<file path="config.mk">
export PLATFORM = asap7
export DESIGN_NAME = bin_sched_ctrl
export DESIGN_NICKNAME = d
export VERILOG_FILES = /design/src/rtl/sat_bin_pkg.sv /design/src/rtl/sched_watchdog.sv /design/src/rtl/bin_sched_ctrl.sv
export SDC_FILE = /design/constraint.sdc
export NUM_CORES = 1
export LEC_CHECK = 0
export ABC_AREA = 1
export BUFFER_PORTS_ARGS = -buffer_cell BUFx2_ASAP7_75t_R
export CORE_ASPECT_RATIO = 1.75
export CORE_MARGIN = 1.2
export CORE_UTILIZATION = 50
export CORNER = BC
export DETAILED_ROUTE_END_ITERATION = 8
export PLACE_DENSITY = 0.72
export SLEW_MARGIN = 20
export SYNTH_ARGS = -nofsm -noshare
export SYNTH_HDL_FRONTEND = slang
export SYNTH_SLANG_ARGS = --single-unit
</file>
<file path="constraint.sdc">
# times in ps, capacitances in fF
create_clock -name clk -period 595 [get_ports clk]
set_input_delay 59.5 -clock clk [delete_from_list [all_inputs] [get_ports clk]]
set_output_delay 59.5 -clock clk [all_outputs]
set_load 0.5 [all_outputs]
</file>
<file path="src/rtl/sat_bin_pkg.sv">
// Shared definitions for the bin-partitioned SAT engine control path.
// Holds the scheduler state encoding, the bin-index and level widths shared
// with the load/update stage, and the global result codes.
package sat_bin_pkg;

   localparam int BIN_IDX_W = 10;   // width of a bin index
   localparam int LVL_W     = 10;   // width of a decision/backtrack level

   typedef enum logic [2:0] {
      ST_IDLE      = 3'd0,
      ST_LOAD      = 3'd1,
      ST_WAIT_LOAD = 3'd2,
      ST_RUN       = 3'd3,
      ST_WAIT_RUN  = 3'd4,
      ST_BKT       = 3'd5,
      ST_WAIT_BKT  = 3'd6,
      ST_FINISH    = 3'd7
   } sched_state_e;

   typedef enum logic [1:0] {
      RES_NONE  = 2'd0,
      RES_SAT   = 2'd1,
      RES_UNSAT = 2'd2,
      RES_ERR   = 2'd3
   } sched_res_e;

endpackage

</file>
<file path="src/rtl/sched_watchdog.sv">
// Wait-state watchdog for the bin scheduler.
// Ports:
//   clk, rst   : clock, synchronous active-low reset
//   clr_i      : restart the count (asserted on entry to a wait state)
//   en_i       : currently waiting; the count advances once per cycle
//   expired_o  : high during the TIMEOUT_CYCLES-th consecutive wait cycle
module sched_watchdog #(
   parameter int TIMEOUT_CYCLES = 65535
) (
   input  logic clk,
   input  logic rst,
   input  logic clr_i,
   input  logic en_i,
   output logic expired_o
);

   localparam int CNT_W = (TIMEOUT_CYCLES > 1) ? $clog2(TIMEOUT_CYCLES) : 1;
   localparam logic [CNT_W-1:0] LAST = CNT_W'(TIMEOUT_CYCLES - 1);

   logic [CNT_W-1:0] cnt_q, cnt_d;

   // The count holds at LAST so a stalled enable can never wrap around.
   always_comb begin
      cnt_d = cnt_q;
      if (clr_i) begin
         cnt_d = '0;
      end else if (en_i && (cnt_q != LAST)) begin
         cnt_d = cnt_q + 1'b1;
      end
   end

   always_ff @(posedge clk) begin
      if (!rst) begin
         cnt_q <= '0;
      end else begin
         cnt_q <= cnt_d;
      end
   end

   // The first wait cycle sees a count of 0, so LAST marks the final one.
   assign expired_o = en_i && (cnt_q == LAST);

endmodule

</file>
<file path="src/rtl/bin_sched_ctrl.sv">
// Bin scheduler for the bin-partitioned SAT engine. Walks the bins
// round-robin, asks the load/update stage to load each one, runs the SAT
// engine on it and reacts to bin SAT / conflict results. Declares global
// SAT after NUM_BINS consecutive bin SATs, UNSAT on a level-0 conflict,
// or an error when any wait state exceeds TIMEOUT_CYCLES.
// Ports:
//   clk, rst               : clock, synchronous active-low reset
//   start_i                : begin solving from bin 0 (IDLE/FINISH only)
//   start_load_update_o    : one-cycle load/update request
//   first_load_update_o    : qualifies the request; nothing to write back
//   request_bin_num_o      : bin to load, held until the next request
//   load_update_done_i     : load/update finished
//   start_bin_o            : one-cycle pulse; run the loaded bin
//   bin_sat_i              : bin satisfied
//   bin_conflict_i         : unresolvable conflict, level on bin_bkt_lvl_i
//   start_backtrack_o      : one-cycle backtrack request
//   bkt_lvl_o              : level of the most recent conflict
//   backtrack_done_i       : global backtrack finished
//   busy_o                 : solving (not IDLE, not FINISH)
//   done_o/sat_o/unsat_o/error_o : final result, held until next start_i
//   num_loads_o            : saturating count of load requests this solve
module bin_sched_ctrl
   import sat_bin_pkg::*;
#(
   parameter int NUM_BINS       = 16,
   parameter int WIDTH_BIN_I    = BIN_IDX_W,
   parameter int WIDTH_LVL      = LVL_W,
   parameter int TIMEOUT_CYCLES = 65535,
   parameter int WIDTH_STAT     = 32
) (
   input  logic                   clk,
   input  logic                   rst,
   input  logic                   start_i,
   output logic                   start_load_update_o,
   output logic                   first_load_update_o,
   output logic [WIDTH_BIN_I-1:0] request_bin_num_o,
   input  logic                   load_update_done_i,
   output logic                   start_bin_o,
   input  logic                   bin_sat_i,
   input  logic                   bin_conflict_i,
   input  logic [WIDTH_LVL-1:0]   bin_bkt_lvl_i,
   output logic                   start_backtrack_o,
   output logic [WIDTH_LVL-1:0]   bkt_lvl_o,
   input  logic                   backtrack_done_i,
   output logic                   busy_o,
   output logic                   done_o,
   output logic                   sat_o,
   output logic                   unsat_o,
   output logic                   error_o,
   output logic [WIDTH_STAT-1:0]  num_loads_o
);

   localparam int STREAK_W = $clog2(NUM_BINS + 1);
   localparam logic [WIDTH_BIN_I-1:0] LAST_BIN    = WIDTH_BIN_I'(NUM_BINS - 1);
   localparam logic [STREAK_W-1:0]    FULL_STREAK = STREAK_W'(NUM_BINS);

   sched_state_e             state_q, state_d;
   logic [WIDTH_BIN_I-1:0]   cur_bin_q, cur_bin_d;
   logic [WIDTH_BIN_I-1:0]   req_bin_q, req_bin_d;
   logic [STREAK_W-1:0]      streak_q, streak_d;
   logic                     first_q, first_d;
   logic                     start_load_q, start_load_d;
   logic                     first_load_q, first_load_d;
   logic                     start_bin_q, start_bin_d;
   logic                     start_bkt_q, start_bkt_d;
   logic [WIDTH_LVL-1:0]     bkt_lvl_q, bkt_lvl_d;
   logic                     busy_q, busy_d;
   logic                     done_q, done_d;
   logic                     sat_q, sat_d;
   logic                     unsat_q, unsat_d;
   logic                     error_q, error_d;
   logic [WIDTH_STAT-1:0]    num_loads_q, num_loads_d;
   logic                     wd_clr, wd_en, wd_expired;
   sched_res_e               fin_res;

   sched_watchdog #(
      .TIMEOUT_CYCLES (TIMEOUT_CYCLES)
   ) u_watchdog (
      .clk       (clk),
      .rst       (rst),
      .clr_i     (wd_clr),
      .en_i      (wd_en),
      .expired_o (wd_expired)
   );

   always_comb begin
      state_d      = state_q;
      cur_bin_d    = cur_bin_q;
      req_bin_d    = req_bin_q;
      streak_d     = streak_q;
      first_d      = first_q;
      start_load_d = 1'b0;
      first_load_d = 1'b0;
      start_bin_d  = 1'b0;
      start_bkt_d  = 1'b0;
      bkt_lvl_d    = bkt_lvl_q;
      done_d       = done_q;
      sat_d        = sat_q;
      unsat_d      = unsat_q;
      error_d      = error_q;
      num_loads_d  = num_loads_q;
      wd_clr       = 1'b0;
      wd_en        = 1'b0;
      fin_res      = RES_NONE;

      case (state_q)
         ST_IDLE, ST_FINISH: begin
            if (start_i) begin
               cur_bin_d   = '0;
               streak_d    = '0;
               first_d     = 1'b1;
               num_loads_d = '0;
               done_d      = 1'b0;
               sat_d       = 1'b0;
               unsat_d     = 1'b0;
               error_d     = 1'b0;
               state_d     = ST_LOAD;
            end
         end
         ST_LOAD: begin
            start_load_d = 1'b1;
            first_load_d = first_q;
            req_bin_d    = cur_bin_q;
            if (num_loads_q != '1) begin
               num_loads_d = num_loads_q + 1'b1;
            end
            first_d = 1'b0;
            wd_clr  = 1'b1;
            state_d = ST_WAIT_LOAD;
         end
         ST_WAIT_LOAD: begin
            wd_en = 1'b1;
            if (load_update_done_i) begin
               state_d = ST_RUN;
            end else if (wd_expired) begin
               fin_res = RES_ERR;
            end
         end
         ST_RUN: begin
            start_bin_d = 1'b1;
            wd_clr      = 1'b1;
            state_d     = ST_WAIT_RUN;
         end
         ST_WAIT_RUN: begin
            wd_en = 1'b1;
            // A conflict outranks a simultaneous bin SAT.
            if (bin_conflict_i) begin
               streak_d  = '0;
               bkt_lvl_d = bin_bkt_lvl_i;
               if (bin_bkt_lvl_i == '0) begin
                  fin_res = RES_UNSAT;
               end else begin
                  state_d = ST_BKT;
               end
            end else if (bin_sat_i) begin
               streak_d = streak_q + 1'b1;
               if ((streak_q + 1'b1) == FULL_STREAK) begin
                  fin_res = RES_SAT;
               end else begin
                  cur_bin_d = (cur_bin_q == LAST_BIN) ? '0 : cur_bin_q + 1'b1;
                  state_d   = ST_LOAD;
               end
            end else if (wd_expired) begin
               fin_res = RES_ERR;
            end
         end
         ST_BKT: begin
            start_bkt_d = 1'b1;
            wd_clr      = 1'b1;
            state_d     = ST_WAIT_BKT;
         end
         ST_WAIT_BKT: begin
            wd_en = 1'b1;
            // The same bin is reloaded so its learnt clauses are written back.
            if (backtrack_done_i) begin
               state_d = ST_LOAD;
            end else if (wd_expired) begin
               fin_res = RES_ERR;
            end
         end
         default: begin
            state_d = ST_IDLE;
         end
      endcase

      if (fin_res != RES_NONE) begin
         state_d = ST_FINISH;
         done_d  = 1'b1;
         sat_d   = (fin_res == RES_SAT);
         unsat_d = (fin_res == RES_UNSAT);
         error_d = (fin_res == RES_ERR);
      end

      busy_d = (state_d != ST_IDLE) && (state_d != ST_FINISH);
   end

   always_ff @(posedge clk) begin
      if (!rst) begin
         state_q      <= ST_IDLE;
         cur_bin_q    <= '0;
         req_bin_q    <= '0;
         streak_q     <= '0;
         first_q      <= 1'b1;
         start_load_q <= 1'b0;
         first_load_q <= 1'b0;
         start_bin_q  <= 1'b0;
         start_bkt_q  <= 1'b0;
         bkt_lvl_q    <= '0;
         busy_q       <= 1'b0;
         done_q       <= 1'b0;
         sat_q        <= 1'b0;
         unsat_q      <= 1'b0;
         error_q      <= 1'b0;
         num_loads_q  <= '0;
      end else begin
         state_q      <= state_d;
         cur_bin_q    <= cur_bin_d;
         req_bin_q    <= req_bin_d;
         streak_q     <= streak_d;
         first_q      <= first_d;
         start_load_q <= start_load_d;
         first_load_q <= first_load_d;
         start_bin_q  <= start_bin_d;
         start_bkt_q  <= start_bkt_d;
         bkt_lvl_q    <= bkt_lvl_d;
         busy_q       <= busy_d;
         done_q       <= done_d;
         sat_q        <= sat_d;
         unsat_q      <= unsat_d;
         error_q      <= error_d;
         num_loads_q  <= num_loads_d;
      end
   end

   assign start_load_update_o = start_load_q;
   assign first_load_update_o = first_load_q;
   assign request_bin_num_o   = req_bin_q;
   assign start_bin_o         = start_bin_q;
   assign start_backtrack_o   = start_bkt_q;
   assign bkt_lvl_o           = bkt_lvl_q;
   assign busy_o              = busy_q;
   assign done_o              = done_q;
   assign sat_o               = sat_q;
   assign unsat_o             = unsat_q;
   assign error_o             = error_q;
   assign num_loads_o         = num_loads_q;

endmodule

</file>
== Yosys cells after proc, flatten, opt, wreduce, memory -nomap -nowiden ==
Cells that the tools add are included.
Storage, ports and cells
  register bits after elaboration: 96
  bits of input ports: 17
  output and inout bits: 61
  logic and storage cells: 109
Cells by class
  add/subtract/negate cells: 4
  equal/unequal tests: 22
  mux-type cells: 43
  bitwise logic cells: 1
  reductions and logical operators: 22
Operators by type and width (number)
  32-bit 2-to-1 mux: 2
  32-bit one-hot mux with 2 select lines: 1
  10-bit 2-to-1 mux: 5
  32-bit by 1-bit adder with 32-bit output, second input constant: 1
  32-bit != test, second input constant: 1
  3-bit 2-to-1 mux: 8
  3-bit one-hot mux with 7 select lines: 1
  10-bit one-hot mux with 2 select lines: 1
  16-bit by 1-bit adder with 16-bit output, second input constant: 1
  16-bit == test, second input constant: 1
  16-bit != test, second input constant: 1
  5-bit 2-to-1 mux: 3
  1-bit 2-to-1 mux: 13
  3-bit == test, second input constant: 4
  2-bit 2-to-1 mux: 6
  10-bit by 1-bit adder with 10-bit output, second input constant: 1
  10-bit by 4-bit == test with 1-bit output, second input constant: 1
  10-bit zero test: 1
  2-bit != test, second input constant: 5
  5-bit one-hot mux with 2 select lines: 1
  2-bit nonzero test: 5
  2-bit AND reduction: 4
  3-bit by 2-bit == test with 1-bit output, second input constant: 2
  3-bit != test, second input constant: 2
  other kinds (15): 21

== Longest topological paths before layout ==
  word-level depth: 12
  gate-level depth with buffers: 11
  mapped depth without buffers: 10

== By module ==
From an unflattened synthesis, not the netlist that was laid out.
Unflattened totals
  cell total of the unflattened synthesis: 726
  area total of the unflattened synthesis: 85.803 sq um
By module, submodules not included
  bin_sched_ctrl: times used 1, cells an instance 578, area an instance 68.993 sq um, sequential area each 23.328 sq um
  sched_watchdog: times used 1, cells an instance 148, area an instance 16.811 sq um, sequential area each 4.666 sq um

== Worst setup path before layout ==
No wires, ideal clock.
  path kind: register -> register
  from: register num_loads_q[0] (netlist: num_loads_o[0])
  to: register num_loads_q[18] (netlist: num_loads_o[18])
  library setup time: 11.6 ps
  data arrival time: 223.7 ps
  required time: 583.4 ps
  setup slack: 359.6 ps
  stages on the path, launching flop included: 11
  path buffers: 1
  period minus slack after synthesis: 235.4 ps
  cells stage by stage: DFFHQNx1 NOR2x2 NAND2x2 NOR2x2 NAND3x2 NOR3x2 AOI21x1 NOR2x2 BUFx12f NAND2x1 AOI21x1
On the way
  cells in the longest elaborated chain, start to end: 3
RTL lines
  start, declared: RTL line bin_sched_ctrl.sv:72  | logic [WIDTH_STAT-1:0] num_loads_q, num_loads_d;
  start signal, assigned: RTL line bin_sched_ctrl.sv:231  | num_loads_q <= num_loads_d;
  32-bit by 1-bit adder with 32-bit output or 32-bit != test (tied branches): RTL line bin_sched_ctrl.sv:125, bin_sched_ctrl.sv:124
  32-bit 2-to-1 mux or 2-bit != test (tied branches)
  32-bit one-hot mux with 2 select lines or 3-bit AND reduction (tied branches)
Several ways; a longest one is shown, not always the timed one. The select of a mux whose other input is x is not followed.
A chain may end at the register's enable or synchronous reset.

== Final worst setup path ==
  from: register state_q[0]
  to: register num_loads_q[31] (netlist: num_loads_o[31])
On the way
  cells in the longest elaborated chain, start to end: 4
RTL lines
  start, declared: RTL line bin_sched_ctrl.sv:57  | sched_state_e state_q, state_d;
  start signal, assigned: RTL line bin_sched_ctrl.sv:216  | state_q <= state_d;
  3-bit == test or 3-bit zero test (tied branches): RTL line bin_sched_ctrl.sv:106  | case (state_q)
  2-bit OR reduction: RTL line bin_sched_ctrl.sv:106
  2-bit != test (no line) or 2-bit nonzero test (tied branches)
  3-bit AND reduction (no line)
Several ways; a longest one is shown, not always the timed one.

==> results by group <==
Clocking
  • Clock tree buffer depth: 2
  • CTS tree: done
  • CTS Hold Bufs: 0
  • Total CTS buffers: 9
  • Clock sinks: 96
  • Post-CTS Setup Bufs: 0
  • H-tree depth: 3
  • CTS clock-pin slew for the worst setup and hold paths: ~24 ps
  • Worst skew pair latency: slightly above 50 ps
  • Resize count post-CTS: 0
  • Root buffer cell: BUFx4

Synthesis
  • Post-synthesis adder-cell area fraction: 0%
  • Number of cells produced by synthesis: 669
  • Top_reg_cell synth: DFFHQNx1
  • Async SR Flop Fraction: 0%
  • Post-synthesis sequential area ratio: a little over a third
  • Main combinational cell family by area after synthesis: simple AND/OR/NAND/NOR gates
  • Synth top area share: 34.9%
  • Simple-gate share of the synthesized area: between 20% and 30%
  • Netlist cell types: 33
  • Ys Warns: 1
  • Post-synthesis area per instance: ~0.12 sq um
  • Post-Syn Area: 80.1 sq um
  • Syn nets: 686
  • Post-synthesis compound-gate area fraction: between 20% and 30%
  • Yosys reg bits: 96
  • Top post-synthesis cells by area: DFFHQNx1 (35%), NAND2x1 (9.1%), AOI21x1 (8.0%), OA21x2 (7.3%), INVx1 (6.3%)
  • XOR/XNOR Fraction of Synth Area: between 3 and 4%
  • Post-synth top area cell: DFFHQNx1

Min path
  • Hold EP: bkt_lvl_o[1]
  • HP Start: bin_bkt_lvl_i[1]
  • Worst hold stages: 2
  • Worst Hold Class: primary input to flop

Global routing
  • Vias in the first global route: 5,471
  • Total gr overflow: 0
  • First-pass GRT wire length: 2.45 mm
  • Total GRT Usage: between 8 and 9%
  • Largest net degree at the start of global routing: 40

Routing
  • WL final: around 1.5 mm
  • Vias: between 5,000 and 6,000
  • Drt drc: 0
  • DRT iter0 DRCs: between 80 and 90
  • WL/cell: 1.75 microns
  • Vias per cell: ~6.4
  • DRT Pass-1 Iters: 4
  • Post-route ant nets: 0

Timing
  • Max frequency: around 2700 MHz
  • Max-slew violation count: 0
  • Tcrit/Tclk final: about three fifths
  • Period minus WS final: between 300 and 400 ps
  • Setup TNS: 0 ps
  • Final setup fails: 0
  • Headroom to the max-slew limit: between 60% and 70%
  • Clock skew: ~5.3 ps
  • Worst Max-Slew Pin Slew: approximately 120 ps
  • Final Hold Vio Count: 0
  • RSZ-0062 raised after global routing: false

Floorplan
  • Starting density of the core: between 50% and 60%
  • Total die area: between 200 and 250 sq um
  • Num ports: between 70 and 80
  • Die Ht: around 19 microns
  • Row count: 61
  • Die Width: ~12 microns
  • Core footprint: between 150 and 200 sq um

Worst setup path
  • CP endpoint kind: flop
  • Worst EP arrival: around 410 ps
  • CP Class: flop to flop
  • Worst-path fanout max: 33
  • Crit start category: flop
  • Worst r2r src: state_q[0]
  • R2R setup slack: 229 ps
  • Worst Path Required: around 640 ps
  • R2R cell count: 8
  • RR Endpoint: num_loads_o[31]

Placement
  • Placed cell areas: 87.4 sq um
  • Port Buffer Count: 77
  • RePlAce Congestion: between 0.5 and 0.6
  • Hpwl dp: about 1.2 mm

Finish
  • Area Overhead vs Synth: 12.4%
  • Final net count: 753
  • Share of cells above drive strength 1: 27.9%
  • Most common cell after layout, fill and taps aside: INVx1
  • ANT cells: 0
  • Fill cell count: approximately 900
  • Post-route cell area: around 90 sq um
  • Commonest non-fill, non-tap cells in the layout: INVx1 (116), DFFHQNx1 (96), NAND2x1 (83)

Power and ir drop
  • Max rail drop VDD: roughly 2.5 mV
  • Leakage power: around 55 nW
  • Power per standard cell area: between 7000 and 8000 nW/um^2
  • Tot Pwr: around 0.00065 W

Status
  • Outcome: finished, final reports clean

Flow run
  • Max-Cap Viols: 0
-- per-layer routing --
metal,GRT usage [%],routed length [microns],vias to the layer above
M3,19.1,852,220
M4,1.88,84,53
M6,0,0,0
M5,2.46,49,0
M7,0,0,-
M2,15.3,520,3005
M1,-,-,2283
-- Yosys cell counts (7+ instances only) --
library cell	instances
INVx1	116
DFFHQNx1	96
NAND2x1	83
OA21x2	57
AOI21x1	55
NOR2x1	51
AND3x1	35
AO21x1	26
OAI21x1	22
BUFx2	19
AND2x2	18
NAND3x1	17
XOR2x2	15
OR4x1	14
AND4x1	8
INVx2	7
-- registers in the layout, indices dropped and copies added (netlist names), 3 cells and up --
name / flops
bkt_lvl_o: 10
cur_bin_q: 10
num_loads_o: 32
request_bin_num_o: 10
state_q: 3
streak_q: 5
u_watchdog.cnt_q: 16
-- kinds of logic (layout without fill, tap and decap cells) --
logic type | count (synthesis) | in the layout
xor+xnor | 16 | 16
buf+inv | 146 | 218
simple gates | 242 | 242
compound gates | 169 | 169
flops | 96 | 96
-- cell type report --
cell class	count	area, sq um	share of cell area [%]
clock buffer	13	1.94	2.15
clock inverter	3	0.714	0.793
inverter	123	5.48	6.09
multi-input combinational	427	44.6	49.5
sequential	96	28.0	31.1
tap	122	3.56	3.95
timing repair buffer	79	5.79	6.43
-- critical path: stages (launching register included) --
cell	delay (ps)
DFFHQNx1	58
INVx1	12
AND3x1	18
BUFx3	41
INVx1	68
AOI21x1	42
NOR2x2	60
NAND2x2	38
OAI21x1	11
-- power by group --
group	total, W	switching, W	leakage, nW	internal (W)
logic	0.000183	0.000118	37.7	0.0000655
clock network	0.000180	0.0000907	1.92	0.0000893
registers	0.000283	0.0000118	15.8	0.000271
-- per-stage QoR --
stage	setup WS [ps]	instances	utilization, %	hold slack [ps]
2_1_floorplan	360	669	-	35.1
3_3_place_gp	236	847	55.8	37.0
3_5_place_dp	230	847	55.8	36.7
4_1_cts	234	863	57.5	21.5
5_1_grt	216	863	57.5	19.2
6_report	229	863	57.5	21.9
-- worst max-delay path by stage --
stage | from | to | slack [ps] | cells after the start
2_1_floorplan | num_loads_o[0] | num_loads_o[18] | 360 | 10
3_3_place_gp | state_q[0] | num_loads_o[31] | 236 | 8
3_5_place_dp | state_q[0] | num_loads_o[31] | 230 | 8
4_1_cts | state_q[0] | num_loads_o[31] | 234 | 8
5_1_grt | state_q[0] | num_loads_o[31] | 216 | 8
6_report | state_q[0] | num_loads_o[31] | 229 | 8
Note: power is estimated with default switching activity, not from simulation.
